File: config.mk
export PLATFORM = ihp-sg13g2
export DESIGN_NAME = ub_loop_nest_ctrl_flat
export DESIGN_NICKNAME = d
export VERILOG_FILES = /design/src/rtl/ub_loop_nest_ctrl_if.sv /design/src/rtl/ub_loop_nest_ctrl.sv /design/src/flat_wrapper.sv
export SDC_FILE = /design/constraint.sdc
export NUM_CORES = 1
export LEC_CHECK = 0
export BUFFER_PORTS_ARGS = -buffer_cell sg13g2_buf_4
export CAP_MARGIN = 20
export CORE_ASPECT_RATIO = 0.75
export CORE_MARGIN = 24
export CORE_UTILIZATION = 35
export CTS_BUF_LIST = sg13g2_buf_2
export CTS_CLUSTER_DIAMETER = 40
export DETAILED_ROUTE_END_ITERATION = 16
export PLACE_DENSITY_LB_ADDON = 0.1
export SETUP_SLACK_MARGIN = 0.5
export SLEW_MARGIN = 20
export SYNTH_ARGS = -nofsm -noshare
export SYNTH_HDL_FRONTEND = slang
export SYNTH_SLANG_ARGS = --single-unit
File: constraint.sdc
create_clock -name clk -period 3 [get_ports clk]
set_input_delay 0.9 -clock clk [delete_from_list [all_inputs] [get_ports clk]]
set_output_delay 0.9 -clock clk [all_outputs]
set_load 0.01 [all_outputs]
File: src/rtl/ub_loop_nest_ctrl_if.sv
// Control bundle between a loop-nest sequencer and the unified-buffer port it drives.
// UB_LOOP_CTRL_HALF_VARS_EN adds the halved iteration vector used for nearest-neighbour reads.
interface ub_loop_nest_ctrl_if #(
    parameter int WIDTH = 16
);
    logic                  start;
    logic                  stall;
    logic                  flush;
    logic                  en;
    logic [2:0][WIDTH-1:0] ctrl_vars;
    logic                  busy;
    logic                  done;
`ifdef UB_LOOP_CTRL_HALF_VARS_EN
    logic [2:0][WIDTH-1:0] ctrl_vars_half;

    modport master (output start, stall, flush,
                    input  en, ctrl_vars, ctrl_vars_half, busy, done);
    modport slave  (input  start, stall, flush,
                    output en, ctrl_vars, ctrl_vars_half, busy, done);
`else
    modport master (output start, stall, flush,
                    input  en, ctrl_vars, busy, done);
    modport slave  (input  start, stall, flush,
                    output en, ctrl_vars, busy, done);
`endif
endinterface

File: src/rtl/ub_loop_nest_ctrl.sv
// Sequences a 3-deep loop nest (start delay + initiation interval) into en/ctrl_vars for a UB port.
// Optional UB_LOOP_CTRL_HALF_VARS_EN drives ctrl_vars_half = ctrl_vars >> 1.
module ub_loop_nest_ctrl #(
    parameter int WIDTH       = 16,
    parameter int EXT0        = 1,
    parameter int EXT1        = 128,
    parameter int EXT2        = 128,
    parameter int START_DELAY = 0,
    parameter int II          = 1
) (
    input  logic                clk,
    input  logic                rst_n,
    ub_loop_nest_ctrl_if.slave  bus
);
    typedef enum logic [1:0] {S_IDLE, S_DELAY, S_RUN, S_DONE} state_t;

    localparam logic [WIDTH-1:0] E0_LAST = WIDTH'(EXT0 - 1);
    localparam logic [WIDTH-1:0] E1_LAST = WIDTH'(EXT1 - 1);
    localparam logic [WIDTH-1:0] E2_LAST = WIDTH'(EXT2 - 1);
    localparam logic [WIDTH-1:0] II_LAST = WIDTH'(II - 1);
    localparam logic [WIDTH-1:0] SD_LAST = WIDTH'((START_DELAY > 0) ? START_DELAY - 1 : 0);
    localparam logic [WIDTH-1:0] ONE     = WIDTH'(1);

    state_t                state_q, state_d;
    logic [WIDTH-1:0]      delay_cnt_q, delay_cnt_d;
    logic [WIDTH-1:0]      ii_cnt_q, ii_cnt_d;
    logic [2:0][WIDTH-1:0] vars_q, vars_d;
    logic                  en_int;
    logic                  wrap0, wrap1, wrap2;

    always_ff @(posedge clk or negedge rst_n) begin
        if (!rst_n) begin
            state_q     <= S_IDLE;
            delay_cnt_q <= '0;
            ii_cnt_q    <= '0;
            vars_q      <= '0;
        end else begin
            state_q     <= state_d;
            delay_cnt_q <= delay_cnt_d;
            ii_cnt_q    <= ii_cnt_d;
            vars_q      <= vars_d;
        end
    end

    always_comb begin
        state_d     = state_q;
        delay_cnt_d = delay_cnt_q;
        ii_cnt_d    = ii_cnt_q;
        vars_d      = vars_q;
        en_int      = (state_q == S_RUN) && (ii_cnt_q == '0) && !bus.stall;
        wrap0       = (vars_q[0] == E0_LAST);
        wrap1       = (vars_q[1] == E1_LAST);
        wrap2       = (vars_q[2] == E2_LAST);

        if (bus.flush) begin
            state_d     = S_IDLE;
            delay_cnt_d = '0;
            ii_cnt_d    = '0;
            vars_d      = '0;
        end else begin
            case (state_q)
                S_IDLE: begin
                    delay_cnt_d = '0;
                    ii_cnt_d    = '0;
                    vars_d      = '0;
                    if (bus.start) begin
                        state_d = (START_DELAY > 0) ? S_DELAY : S_RUN;
                    end
                end
                S_DELAY: begin
                    if (!bus.stall) begin
                        if (delay_cnt_q == SD_LAST) begin
                            delay_cnt_d = '0;
                            state_d     = S_RUN;
                        end else begin
                            delay_cnt_d = delay_cnt_q + ONE;
                        end
                    end
                end
                S_RUN: begin
                    if (!bus.stall) begin
                        ii_cnt_d = (ii_cnt_q == II_LAST) ? '0 : ii_cnt_q + ONE;
                    end
                    if (en_int) begin
                        if (wrap0 && wrap1 && wrap2) begin
                            state_d  = S_DONE;
                            ii_cnt_d = '0;
                            vars_d   = '0;
                        end else begin
                            // Odometer: each loop carries into the one outside it on wrap.
                            vars_d[2] = wrap2 ? '0 : vars_q[2] + ONE;
                            if (wrap2) begin
                                vars_d[1] = wrap1 ? '0 : vars_q[1] + ONE;
                            end
                            if (wrap2 && wrap1) begin
                                vars_d[0] = wrap0 ? '0 : vars_q[0] + ONE;
                            end
                        end
                    end
                end
                S_DONE: begin
                    state_d = S_IDLE;
                end
                default: begin
                    state_d = S_IDLE;
                end
            endcase
        end
    end

    assign bus.en        = en_int;
    assign bus.ctrl_vars = vars_q;
    assign bus.busy      = (state_q == S_DELAY) || (state_q == S_RUN);
    assign bus.done      = (state_q == S_DONE);

`ifdef UB_LOOP_CTRL_HALF_VARS_EN
    for (genvar gi = 0; gi < 3; gi++) begin : g_half
        assign bus.ctrl_vars_half[gi] = {1'b0, vars_q[gi][WIDTH-1:1]};
    end
`endif

endmodule

File: src/flat_wrapper.sv
// flat-port wrapper written by rule: the top's interface ports become plain ports
module ub_loop_nest_ctrl_flat 
#(
    parameter int WIDTH       = 16,
    parameter int EXT0        = 1,
    parameter int EXT1        = 128,
    parameter int EXT2        = 128,
    parameter int START_DELAY = 0,
    parameter int II          = 1
)
  (clk, rst_n, bus_start, bus_stall, bus_flush, bus_en, bus_ctrl_vars, bus_busy, bus_done);
  ub_loop_nest_ctrl_if #(.WIDTH(WIDTH)) bus_i ();
  input  logic clk;
  input  logic rst_n;
  input wire logic [$bits(bus_i.start)-1:0] bus_start;
  input wire logic [$bits(bus_i.stall)-1:0] bus_stall;
  input wire logic [$bits(bus_i.flush)-1:0] bus_flush;
  output wire logic [$bits(bus_i.en)-1:0] bus_en;
  output wire logic [$bits(bus_i.ctrl_vars)-1:0] bus_ctrl_vars;
  output wire logic [$bits(bus_i.busy)-1:0] bus_busy;
  output wire logic [$bits(bus_i.done)-1:0] bus_done;
  assign bus_i.start = bus_start;
  assign bus_i.stall = bus_stall;
  assign bus_i.flush = bus_flush;
  assign bus_en = bus_i.en;
  assign bus_ctrl_vars = bus_i.ctrl_vars;
  assign bus_busy = bus_i.busy;
  assign bus_done = bus_i.done;
  ub_loop_nest_ctrl #(.WIDTH(WIDTH), .EXT0(EXT0), .EXT1(EXT1), .EXT2(EXT2), .START_DELAY(START_DELAY), .II(II)) u_core (.clk(clk), .rst_n(rst_n), .bus(bus_i));
endmodule
==> results of run 1 <==
-- Yosys cell counts --
library cell	instances	area share (%)
sg13g2_a21oi_1	36	3.9
sg13g2_nand2_1	31	2.7
sg13g2_o21ai_1	33	3.6
sg13g2_nand2_2	2	0.26
sg13g2_and4_2	1	0.19
sg13g2_or2_1	5	0.54
sg13g2_and2_1	14	1.5
sg13g2_nand4_1	22	2.8
sg13g2_a221oi_1	2	0.34
sg13g2_nor4_2	3	0.78
sg13g2_buf_8	4	1.1
sg13g2_nor3_1	11	1.2
sg13g2_or4_1	2	0.34
sg13g2_buf_2	8	0.86
sg13g2_xor2_1	21	3.6
sg13g2_xnor2_1	21	3.6
sg13g2_buf_1	18	1.6
sg13g2_or3_1	6	0.91
sg13g2_buf_16	1	0.54
sg13g2_nand2b_1	3	0.32
sg13g2_dfrbpq_1	82	48
sg13g2_nand3b_1	8	1.2
sg13g2_nor4_1	18	2.3
sg13g2_a21o_1	10	1.5
sg13g2_and3_1	5	0.75
sg13g2_nor2_2	1	0.13
sg13g2_a22oi_1	5	0.64
sg13g2_nor2b_1	2	0.22
sg13g2_nand3_1	26	2.8
sg13g2_inv_1	25	1.6
sg13g2_nor2_1	68	5.9
sg13g2_and4_1	9	1.6
sg13g2_buf_4	4	0.69
sg13g2_mux2_1	8	1.7
sg13g2_nor3_2	3	0.58
-- critical path, cell delays in order --
cell	delay, ns
sg13g2_buf_16	0.06
sg13g2_nor4_2	0.15
sg13g2_and4_1	0.19
sg13g2_nand2_2	0.07
sg13g2_nor2_2	0.11
sg13g2_buf_8	0.10
-- what timing repair did --
item / in CTS / in global routing
gates resized for setup: 5 / 0
endpoints found under the setup margin: 1 / 1
setup buffers: 2 / 3
pin swaps: 3 / 2
-- power groups by stage --
| stage | registers, mW | clock network (mW) | logic, mW |
|---|---|---|---|
| floorplan | 1.50 | 0 | 0.0385 |
| global placement | 1.50 | 0 | 0.0717 |
| detailed placement | 1.50 | 0 | 0.0720 |
| CTS | 1.46 | 0.396 | 0.0763 |
| global route | 1.46 | 0.443 | 0.0861 |
| finish | 1.47 | 0.383 | 0.0758 |
-- registers in the layout (all words and copies together) (netlist names) --
signal / cells
u_core.bus.ctrl_vars: 48
u_core.delay_cnt_q: 16
u_core.ii_cnt_q: 16
u_core.state_q: 2
-- placed cells by master, fill, tap and decap left out, drive strengths merged, types with 10 or more instances in the layout --
cell type    n
nor2        69
xnor2       21
buf        117
nor3        14
and4        10
nand2       33
nor4        21
and2        14
a21oi       36
o21ai       33
nand4       22
xor2        21
dfrbpq      82
inv         39
nand3       26
a21o        10
-- metrics by stage --
stage | setup slack [ns] | utilization, % | hold slack (ns) | std cells
floorplan | 0.628 | - | 0.299 | 518
global placement | 0.345 | 39.6 | 0.316 | 578
detailed placement | 0.323 | 39.6 | 0.329 | 578
CTS | 0.498 | 40.8 | 0.350 | 611
global route | 0.454 | 40.9 | 0.366 | 614
finish | 0.521 | 40.9 | 0.345 | 614
-- how the worst max path moves through the flow --
| stage | from | endpoint | slack, ns |
|---|---|---|---|
| global route | bus_stall | bus_en | 0.45 |
| floorplan | bus_stall | bus_en | 0.63 |
| detailed placement | bus_stall | bus_en | 0.32 |
| finish | bus_stall | bus_en | 0.52 |
| CTS | bus_stall | bus_en | 0.50 |
| global placement | bus_stall | bus_en | 0.34 |
-- layout make-up --
cell class,count,area (sq um)
Multi-Input combinational cell,376,3870
Clock inverter,14,76.2
Inverter,25,136
Sequential cell,82,4020
Clock buffer,17,154
Fill cell,1479,13600
Timing Repair Buffer,100,1170
-- cells by family after synthesis --
family                    count (synthesis)  share of synthesized area [%]
buffers and inverters                    60                           6.38
and+or+nand+nor                         240                           27.0
AOI/OAI and AO/OA                        86                           9.94
muxes                                     8                           1.72
DFF                                      82                           47.7
xor gates and xnor gates                 42                           7.24
-- per-layer routing --
metal	part of all wire, %	vias up
Metal1	-	2043
Metal2	51	1815
Metal3	48	47
Metal4	0.72	0
Metal5	0	-
==> results.md, run 1 <==
* Worst hold path cell count at 2
* Drt first pass iters at 4
* Clock period minus worst slack at between 2 and 2.5 ns
* Maxcap violations at 0
* # port buffers at 55
* PwrDens at roughly 200 nW/um^2
* Fraction of power consumed by the clock network at 19.9%
* Final weighted congestion in routability-driven placement at a little over 0.5
* Die Span X at between 200 and 250 um
* Fmax at roughly 400 MHz
* Final count of hold timing violations at 0
* Category of the most critical setup path: primary input to primary output
* CTS tree: built
* Warnings from Yosys at 1
* Largest fanout on the critical path at 2
* Number of tap cells added at floorplan at 0
* Violated checks: fanout limit
* Sum of Metal3 wire segment lengths after detailed routing at 8270 um
* Remaining global-route overflow at 0
* Clock latency on the worst-skew pair at approximately 0.34 ns
* RSZ-0062 raised after global routing: yes
* Vias per cell at about 6.4
* Final clock period utilization by the worst path at 82.6%
* Die area at roughly 41000 sq um
* Slew at the pin closest to its max-slew limit at 0.399 ns
* Effective utilization at floorplan at between 30% and 40%
* Terminating pin of the worst hold path: u_core.ii_cnt_q[15]$_DFFE_PN0P_
* Gate power share at 3.9%
* Cell Int Power at 1.61 mW
* Layout Skew at roughly 0.014 ns
* Post-route cell area at 9420 sq um
* Final count of negative-setup-slack endpoints at 0
* Wire length of the first global-routing pass at ~27000 um
* Critical path data required time at ~2.1 ns
* Reg-to-Reg Start: u_core.ii_cnt_q[12]$_DFFE_PN0P_
* Number of H-tree levels at 4
* Via count of the first global-routing pass at between 4k and 5k
* Count of hold buffers inserted by post-cts repair at 0
* Antenna Violating Nets Remaining at 0
* Net count after synthesis at around 520
* Fin nets at 607
* Diodes inserted at 0
* Slew HR at 84.1%
* Largest net degree at the start of global routing at 17
* Register bit count reported by yosys at 82
* Global Route Metal2 Usage at between 10% and 20%
* Count of pins over their slew limit at 0
* Depth of the most critical reg-to-reg path at 9
* Peak-usage layer in the global routing report: Metal2
* GR Metal3 Demand/Resource at approximately 10%
* Drc violations at 0
* Max IR drop VDD at 7.25 mV
* Proportion of synthesized chip area in sequential cells at 47.7%
* Design Power at between 1.5 and 2 mW
* Kind of start point of the critical path: primary input
* TritonCTS Buffers at 17
* Drt total wl at around 17000 um
* Max-fanout violation count at 1
* Total Routing Usage GR at 5.66%
* Total placed instance area at between 9000 and 10000 sq um
* Capturing point of the worst reg2reg path: u_core.bus.ctrl_vars[0]$_DFFE_PN0P_
* WP data arrival at 1.58 ns
* Routed vias at 3905
* DRT iter0 DRCs at 148
* Leakage power at 879 nW
* Sort of element at the end of the critical path: primary output
* Psw at roughly 0.31 mW
* Clock tree root buffer cell: sg13g2_buf_2
* Number of top-level design ports at between 50 and 60
* CTS Buffer Depth at 2
* Share of post-route cells with drive strength above 1 at roughly 14%
* Detail Route Metal4 WL at around 120 um
* Setup_tns at 0 ns
* Synthesized netlist cell count at roughly 520
* Post-Syn Area per Cell at about 16 sq um
* Synthesized cell area at approximately 8400 sq um
* GRT Metal4 Usage at 0%
* Sequential fraction of design power at between 70% and 80%
* Clk slew on worst S/H paths at ~0.070 ns
* Floorplan row count at 34
* Synth unique cells at 35
* Worst hold start: u_core.ii_cnt_q[15]$_DFFE_PN0P_
* Sink Count at between 80 and 90
* Area overhead of the layout relative to synthesis at 11.9%
* Placeable Area at about 23000 sq um
* Initial antenna violation count at 0
* Worst hold-check path type: flop to flop
* Switching share of total power at around 16%
* Height of the die at ~180 um
* Worst-case register-to-register setup slack at around 1.1 ns
* Routed Metal2 length at approximately 8800 um
* Status: complete, but fails checks
* Routed length per instance at roughly 28 um
* DP Wirelength at between 10000 and 15000 um
Power figures use the tool's default switching activity.
==> run 2: changes to the inputs <==
==> constraint.sdc (replaced) <==
create_clock -name clk -period 2.4 [get_ports clk]
set_input_delay 0.72 -clock clk [delete_from_list [all_inputs] [get_ports clk]]
set_output_delay 0.72 -clock clk [all_outputs]
set_load 0.01 [all_outputs]
==> run 2 against run 1 <==
Effect of this change: combinational power rose by 52%; worst setup slack got worse by 0.40 ns; the run still ends with fanout limit unresolved; sequential share of layout area fell by 1.4 points; core utilization rose by 1.3 points; die area did not move; design area rose by 3.3%; total power rose by 26%; routed wire length rose by 4.1%; clock-buffer cell count did not move; worst hold slack got worse by 0.010 ns; clock power rose by 25%; global-route usage rose by 0.30 points.
==> results.md, run 2 (synthesis gave the netlist of run 1 again) <==
* Design Power at 2.43 mW
* Routed vias at 4091
* Placeable Area at 23000 sq um
* Remaining global-route overflow at 0
* Total placed cells including tap cells at roughly 590
* Number of H-tree levels at 4
* TritonCTS Buffers at 17
* Number of flip-flops under the largest register name at 48
* Setup_tns at 0 ns
* Largest net degree at the start of global routing at 17
* Number of tap cells added at floorplan at 0
* Wire length of the first global-routing pass at between 20000 and 30000 um
* Max IR drop VDD at about 2.7 mV
* Depth of the most critical reg-to-reg path at 21
* Category of the most critical setup path: primary input to flop
* Sort of element at the end of the critical path: flop
* Total Routing Usage GR at slightly below 6%
* Stages on the worst setup path at 23
* Max-fanout violation count at 1
* Drc violations at 0
* Ordered cell list for the critical path: buf_16, nor4_2, buf_1, and4_2, nand2_2, buf_1, buf_1, buf_1, buf_1, buf_1, buf_1, buf_1, buf_1, buf_1, buf_1, buf_1, buf_1, buf_1, buf_1, buf_1, buf_2, nor2_2, mux2_1
* Worst hold-check path type: flop to flop
* Fraction of power consumed by the clock network at around a fifth
* Slew at the pin closest to its max-slew limit at 0.357 ns
* Slew HR at between 80% and 90%
* Cell Int Power at slightly above 2 mW
* WP data arrival at 2.51 ns
* Most common library cell in the layout ignoring fill and taps: sg13g2_dfrbpq_1
* Final clock period utilization by the worst path at a little over nine tenths
* Layout Skew at 0.0108 ns
* Floorplan row count at 34
* Count of hold buffers inserted by post-cts repair at 0
* Count of pins over their slew limit at 0
* Final-layout worst hold slack at 0.334 ns
* Switching share of total power at roughly 16%
* Area overhead of the layout relative to synthesis at 15.6%
* Vias per cell at 6.27
* Via count of the first global-routing pass at 4282
* Initial antenna violation count at 0
* Final weighted congestion in routability-driven placement at roughly 0.5
* Psw at 0.396 mW
* # port buffers at 55
* Kind of start point of the critical path: primary input
* Height of the die at roughly 180 um
* Worst hold path cell count at 2
* Leakage power at a little under 900 nW
* Drt first pass iters at 5
* DRT iter0 DRCs at 190
* DP Wirelength at around 13000 um
* Largest fanout on the critical path at 2
* Sink Count at slightly above 80
* Gate power share at under 10%
* Highest cell delay on the worst timing path at 0.17 ns
* Fmax at 438 MHz
* PwrDens at between 200 and 250 nW/um^2
* Antenna Violating Nets Remaining at 0
* Bufs and invs on worst path at 18
* Die Span X at between 200 and 250 um
* Effective utilization at floorplan at 36.6%
* CTS tree: built
* Drt total wl at between 15000 and 20000 um
* Diodes inserted at 0
* Die area at between 40000 and 50000 sq um
* CTS Buffer Depth at 2
* Critical path data required time at around 2.6 ns
* Clock tree root buffer cell: sg13g2_buf_2
* Cell type of the slowest stage on the worst timing path: sg13g2_and4_2
* Clock period minus worst slack at roughly 2.3 ns
* Clk slew on worst S/H paths at ~0.07 ns
* Family with the most delay on the worst path: buffers and inverters
* Commonest cells after routing, fill and taps aside: sg13g2_dfrbpq_1, sg13g2_buf_1, sg13g2_nor2_1
* Clock latency on the worst-skew pair at ~0.35 ns
* Sequential fraction of design power at approximately three quarters
* RSZ-0062 raised after global routing: yes
* Violated checks: fanout limit
* Post-route non-filler standard cell count at roughly 650
* Dominant cell type by count on the critical path: sg13g2_buf_1
* Final count of negative-setup-slack endpoints at 0
* Fin nets at roughly 650
* Routed length per instance at 27.4 um
* Share of post-route cells with drive strength above 1 at between 10 and 15%
* Final count of hold timing violations at 0
* Status: complete, but fails checks
* Maxcap violations at 0
* Number of top-level design ports at 56
## run 2: metal layers
metal / up-vias / part of all wire (%) / GRT usage (%) / wire, um
Metal1: 2118 / - / - / -
Metal2: 1895 / 51 / 14.0 / 9170
Metal3: 78 / 46 / 10.2 / 8250
Metal4: 0 / 2.5 / 0.0422 / 441
Metal5: - / 0 / 0 / 0
## run 2: area by class of cell
| cell class | count | area, sq um |
|---|---|---|
| fillers | 1430 | 13300 |
| flip-flops and latches | 82 | 4020 |
| clock buffers | 17 | 154 |
| inverters | 25 | 136 |
| multi-input cells | 376 | 3890 |
| repair buffers | 138 | 1460 |
| clock inverters | 14 | 76.2 |
## run 2: power by group through the flow
stage               clock [mW]  combinational, mW  sequential, mW
CTS                      0.492              0.109            1.83
global route             0.551              0.129            1.83
floorplan                    0             0.0485            1.87
finish                   0.479              0.115            1.83
global placement             0             0.0927            1.87
detailed placement           0             0.0931            1.87
## run 2: through the flow
step                area (sq um)  setup WS, ns  utilization, %
floorplan                   8420         0.460               -
global placement            9170         0.218            39.9
detailed placement          9170         0.193            39.9
CTS                         9650         0.232            41.9
global route                9730        0.0885            42.3
finish                      9730         0.119            42.3
## run 2: timing repair
| action | CTS | global route |
|---|---|---|
| endpoints found under the setup margin | 1 | 21 |
| resized for setup | 4 | 6 |
| pin swaps | 3 | 13 |
| setup buffers | 28 | 7 |
## run 2: final timing paths
kind                                                  from                              endpoint  slack, ns
setup / recovery                                 bus_stall  u_core.bus.ctrl_vars[32]$_DFFE_PN0P_       0.12
hold / removal             u_core.ii_cnt_q[15]$_DFFE_PN0P_       u_core.ii_cnt_q[15]$_DFFE_PN0P_       0.33
setup reg to reg           u_core.ii_cnt_q[13]$_DFFE_PN0P_  u_core.bus.ctrl_vars[32]$_DFFE_PN0P_       0.26
hold reg to reg            u_core.ii_cnt_q[15]$_DFFE_PN0P_       u_core.ii_cnt_q[15]$_DFFE_PN0P_       0.33
max in group asynchronous                            rst_n  u_core.bus.ctrl_vars[33]$_DFFE_PN0P_       1.29
min in group asynchronous                            rst_n  u_core.bus.ctrl_vars[31]$_DFFE_PN0P_       0.69
## run 2: tightest hold or removal path, stage by stage, from the launching register on
cell	delay, ns
sg13g2_dfrbpq_1	0.20
sg13g2_inv_1	0.05
sg13g2_o21ai_1	0.06
==> run 3: changes to the inputs <==
--- a/config.mk
+++ b/config.mk
@@ -7,6 +7,8 @@
 export LEC_CHECK = 0
 export BUFFER_PORTS_ARGS = -buffer_cell sg13g2_buf_4
 export CAP_MARGIN = 20
+export CELL_PAD_IN_SITES_DETAIL_PLACEMENT = 0
+export CELL_PAD_IN_SITES_GLOBAL_PLACEMENT = 1
 export CORE_ASPECT_RATIO = 0.75
 export CORE_MARGIN = 24
 export CORE_UTILIZATION = 35
==> run 3 against run 2 <==
Effect of this change: the flow still finishes with violations (fanout limit); critical path depth down 6; routed wire length down 1.4%; sequential share of layout area up 0.20 points; first-iteration DRC count down 11%; clock power up 3%; core utilization down 0.20 points; worst hold slack better by 0.0059 ns; clock-buffer cell count unchanged; cell count down 1.7%; critical endpoint is now u_core.bus.ctrl_vars[40]$_DFFE_PN0P_; largest cell class unchanged.
==> results.md, run 3 (synthesis gave the netlist of run 1 again) <==
* Status: complete, but fails checks
* Violated checks: fanout limit
* Max IR drop VDD at 5.98 mV
* Final count of negative-setup-slack endpoints at 0
* WP data arrival at approximately 2.3 ns
* Leakage power at 871 nW
* CTS tree: built
* Height of the die at between 150 and 200 um
* Routed length per instance at 27.5 um
* Core Util, Final at 42.1%
* Clock latency on the worst-skew pair at 0.35 ns
* Placeable Area at 23000 sq um
* Number of flip-flops under the largest register name at 48
* Routed vias at around 4k
* Commonest cells after routing, fill and taps aside: sg13g2_dfrbpq_1, sg13g2_nor2_1, sg13g2_buf_1
* Terminating pin of the worst hold path: u_core.delay_cnt_q[15]$_DFFE_PN0P_
* Maxcap violations at 0
* Die area at about 41000 sq um
* Drc violations at 0
* RSZ-0062 raised after global routing: yes
* Wire length of the first global-routing pass at 28100 um
* PwrDens at ~250 nW/um^2
* Depth of the most critical reg-to-reg path at 16
* Flip-flop and latch area at 4020 sq um
* Drt first pass iters at 6
* Via count of the first global-routing pass at roughly 4.3k
* Number of tap cells added at floorplan at 0
* Worst hold start: u_core.delay_cnt_q[15]$_DFFE_PN0P_
* Area overhead of the layout relative to synthesis at 15.0%
* Max-fanout violation count at 1
* Fmax at about 470 MHz
* Setup_tns at 0 ns
* Critical path origin: bus_stall
* Slew at the pin closest to its max-slew limit at approximately 0.37 ns
* Reg-to-Reg Start: u_core.ii_cnt_q[1]$_DFFE_PN0P_
* Largest fanout on the critical path at 7
* Slew HR at 85.4%
* Kind of start point of the critical path: primary input
* Clk slew on worst S/H paths at roughly 0.060 ns
* Worst hold path cell count at 2
* Antenna Violating Nets Remaining at 0
* Layout Skew at approximately 0.017 ns
* Number of H-tree levels at 4
* Capturing point of the worst reg2reg path: u_core.bus.ctrl_vars[40]$_DFFE_PN0P_
* Final weighted congestion in routability-driven placement at 0.487
* Combined area of the multi-input logic cells at approximately 3900 sq um
* TritonCTS Buffers at 17
* Largest net degree at the start of global routing at 17
* Clock period minus worst slack at about 2.1 ns
* Effective utilization at floorplan at roughly 37%
* Worst hold-check path type: flop to flop
* Clock tree root buffer cell: sg13g2_buf_2
* Remaining global-route overflow at 0
* Count of pins over their slew limit at 0
* Floorplan row count at 34
* Share of post-route cells with drive strength above 1 at between 10% and 20%
* Sink Count at just over 80
* Drt total wl at about 18000 um
* DP Wirelength at 13400 um
* Worst-case register-to-register setup slack at 0.41 ns
* Sort of element at the end of the critical path: flop
* Final count of hold timing violations at 0
* Count of hold buffers inserted by post-cts repair at 0
* Fill count at between 1k and 1.5k
* Final clock period utilization by the worst path at roughly 90%
* Vias per cell at ~6
* Critical path data required time at approximately 2.6 ns
* Initial antenna violation count at 0
* DRT iter0 DRCs at 169
* Number of top-level design ports at 56
* Category of the most critical setup path: primary input to flop
* Diodes inserted at 0
* Fin nets at 634
* Die Span X at ~230 um
* # port buffers at 55
* Total Routing Usage GR at under 10%
* Most common library cell in the layout ignoring fill and taps: sg13g2_dfrbpq_1
* CTS Buffer Depth at 2
==> run 3: cell type report <==
cell class                      count  area share [%]
Clock buffer                       17            1.59
Multi-Input combinational cell    376            40.3
Timing Repair Buffer              127            14.4
Inverter                           25            1.41
Sequential cell                    82            41.5
Clock inverter                     14           0.787
==> run 3: critical path, cell delays in order <==
cell and delay [ns]:
sg13g2_buf_16 0.06, sg13g2_nor4_2 0.14, sg13g2_buf_1 0.10, sg13g2_buf_1 0.06, sg13g2_buf_1 0.06, sg13g2_buf_1 0.06, sg13g2_buf_1 0.06, sg13g2_buf_1 0.06
sg13g2_buf_1 0.06, sg13g2_buf_1 0.06, sg13g2_buf_1 0.06, sg13g2_nand4_1 0.17, sg13g2_o21ai_1 0.17, sg13g2_buf_2 0.15, sg13g2_nand4_1 0.15, sg13g2_xor2_1 0.13
sg13g2_nor2_1 0.07
==> run 3: how the worst max path moves through the flow <==
stage               depth (start not counted)                                   end  slack, ns
finish                                     17  u_core.bus.ctrl_vars[40]$_DFFE_PN0P_       0.27
global placement                            8  u_core.bus.ctrl_vars[14]$_DFFE_PN0P_       0.19
CTS                                         6                                bus_en       0.25
detailed placement                          8  u_core.bus.ctrl_vars[15]$_DFFE_PN0P_       0.11
floorplan                                   5                                bus_en       0.46
global route                               17  u_core.bus.ctrl_vars[40]$_DFFE_PN0P_       0.21
==> run 3: power breakdown <==
part / total (mW) / switching, mW / internal, mW
Combinational: 0.107 / 0.0687 / 0.0383
Clock: 0.494 / 0.337 / 0.156
Sequential: 1.83 / 0.00222 / 1.83
==> run 3: metrics by stage <==
step	setup slack (ns)	area, sq um	power, mW	instances	hold WS [ns]
2_1_floorplan	0.460	8420	1.92	518	0.299
4_1_cts	0.250	9540	2.44	630	0.343
6_report	0.268	9680	2.43	641	0.340
5_1_grt	0.213	9680	2.52	641	0.358
3_3_place_gp	0.186	9170	1.96	586	0.316
3_5_place_dp	0.106	9170	1.96	586	0.320
==> run 3: routing by layer <==
layer   global-route usage, %  routed length (um)
Metal2                   13.0                8740
Metal3                   10.6                8710
Metal4                      0                 165
Metal5                      0                   0
==> run 3: what timing repair did <==
item                                    CTS  global route
setup buffers                            13            11
hold endpoints to repair                  0             0
endpoints found under the setup margin    3            24
pin swaps                                 4            12
resized for setup                         4            12
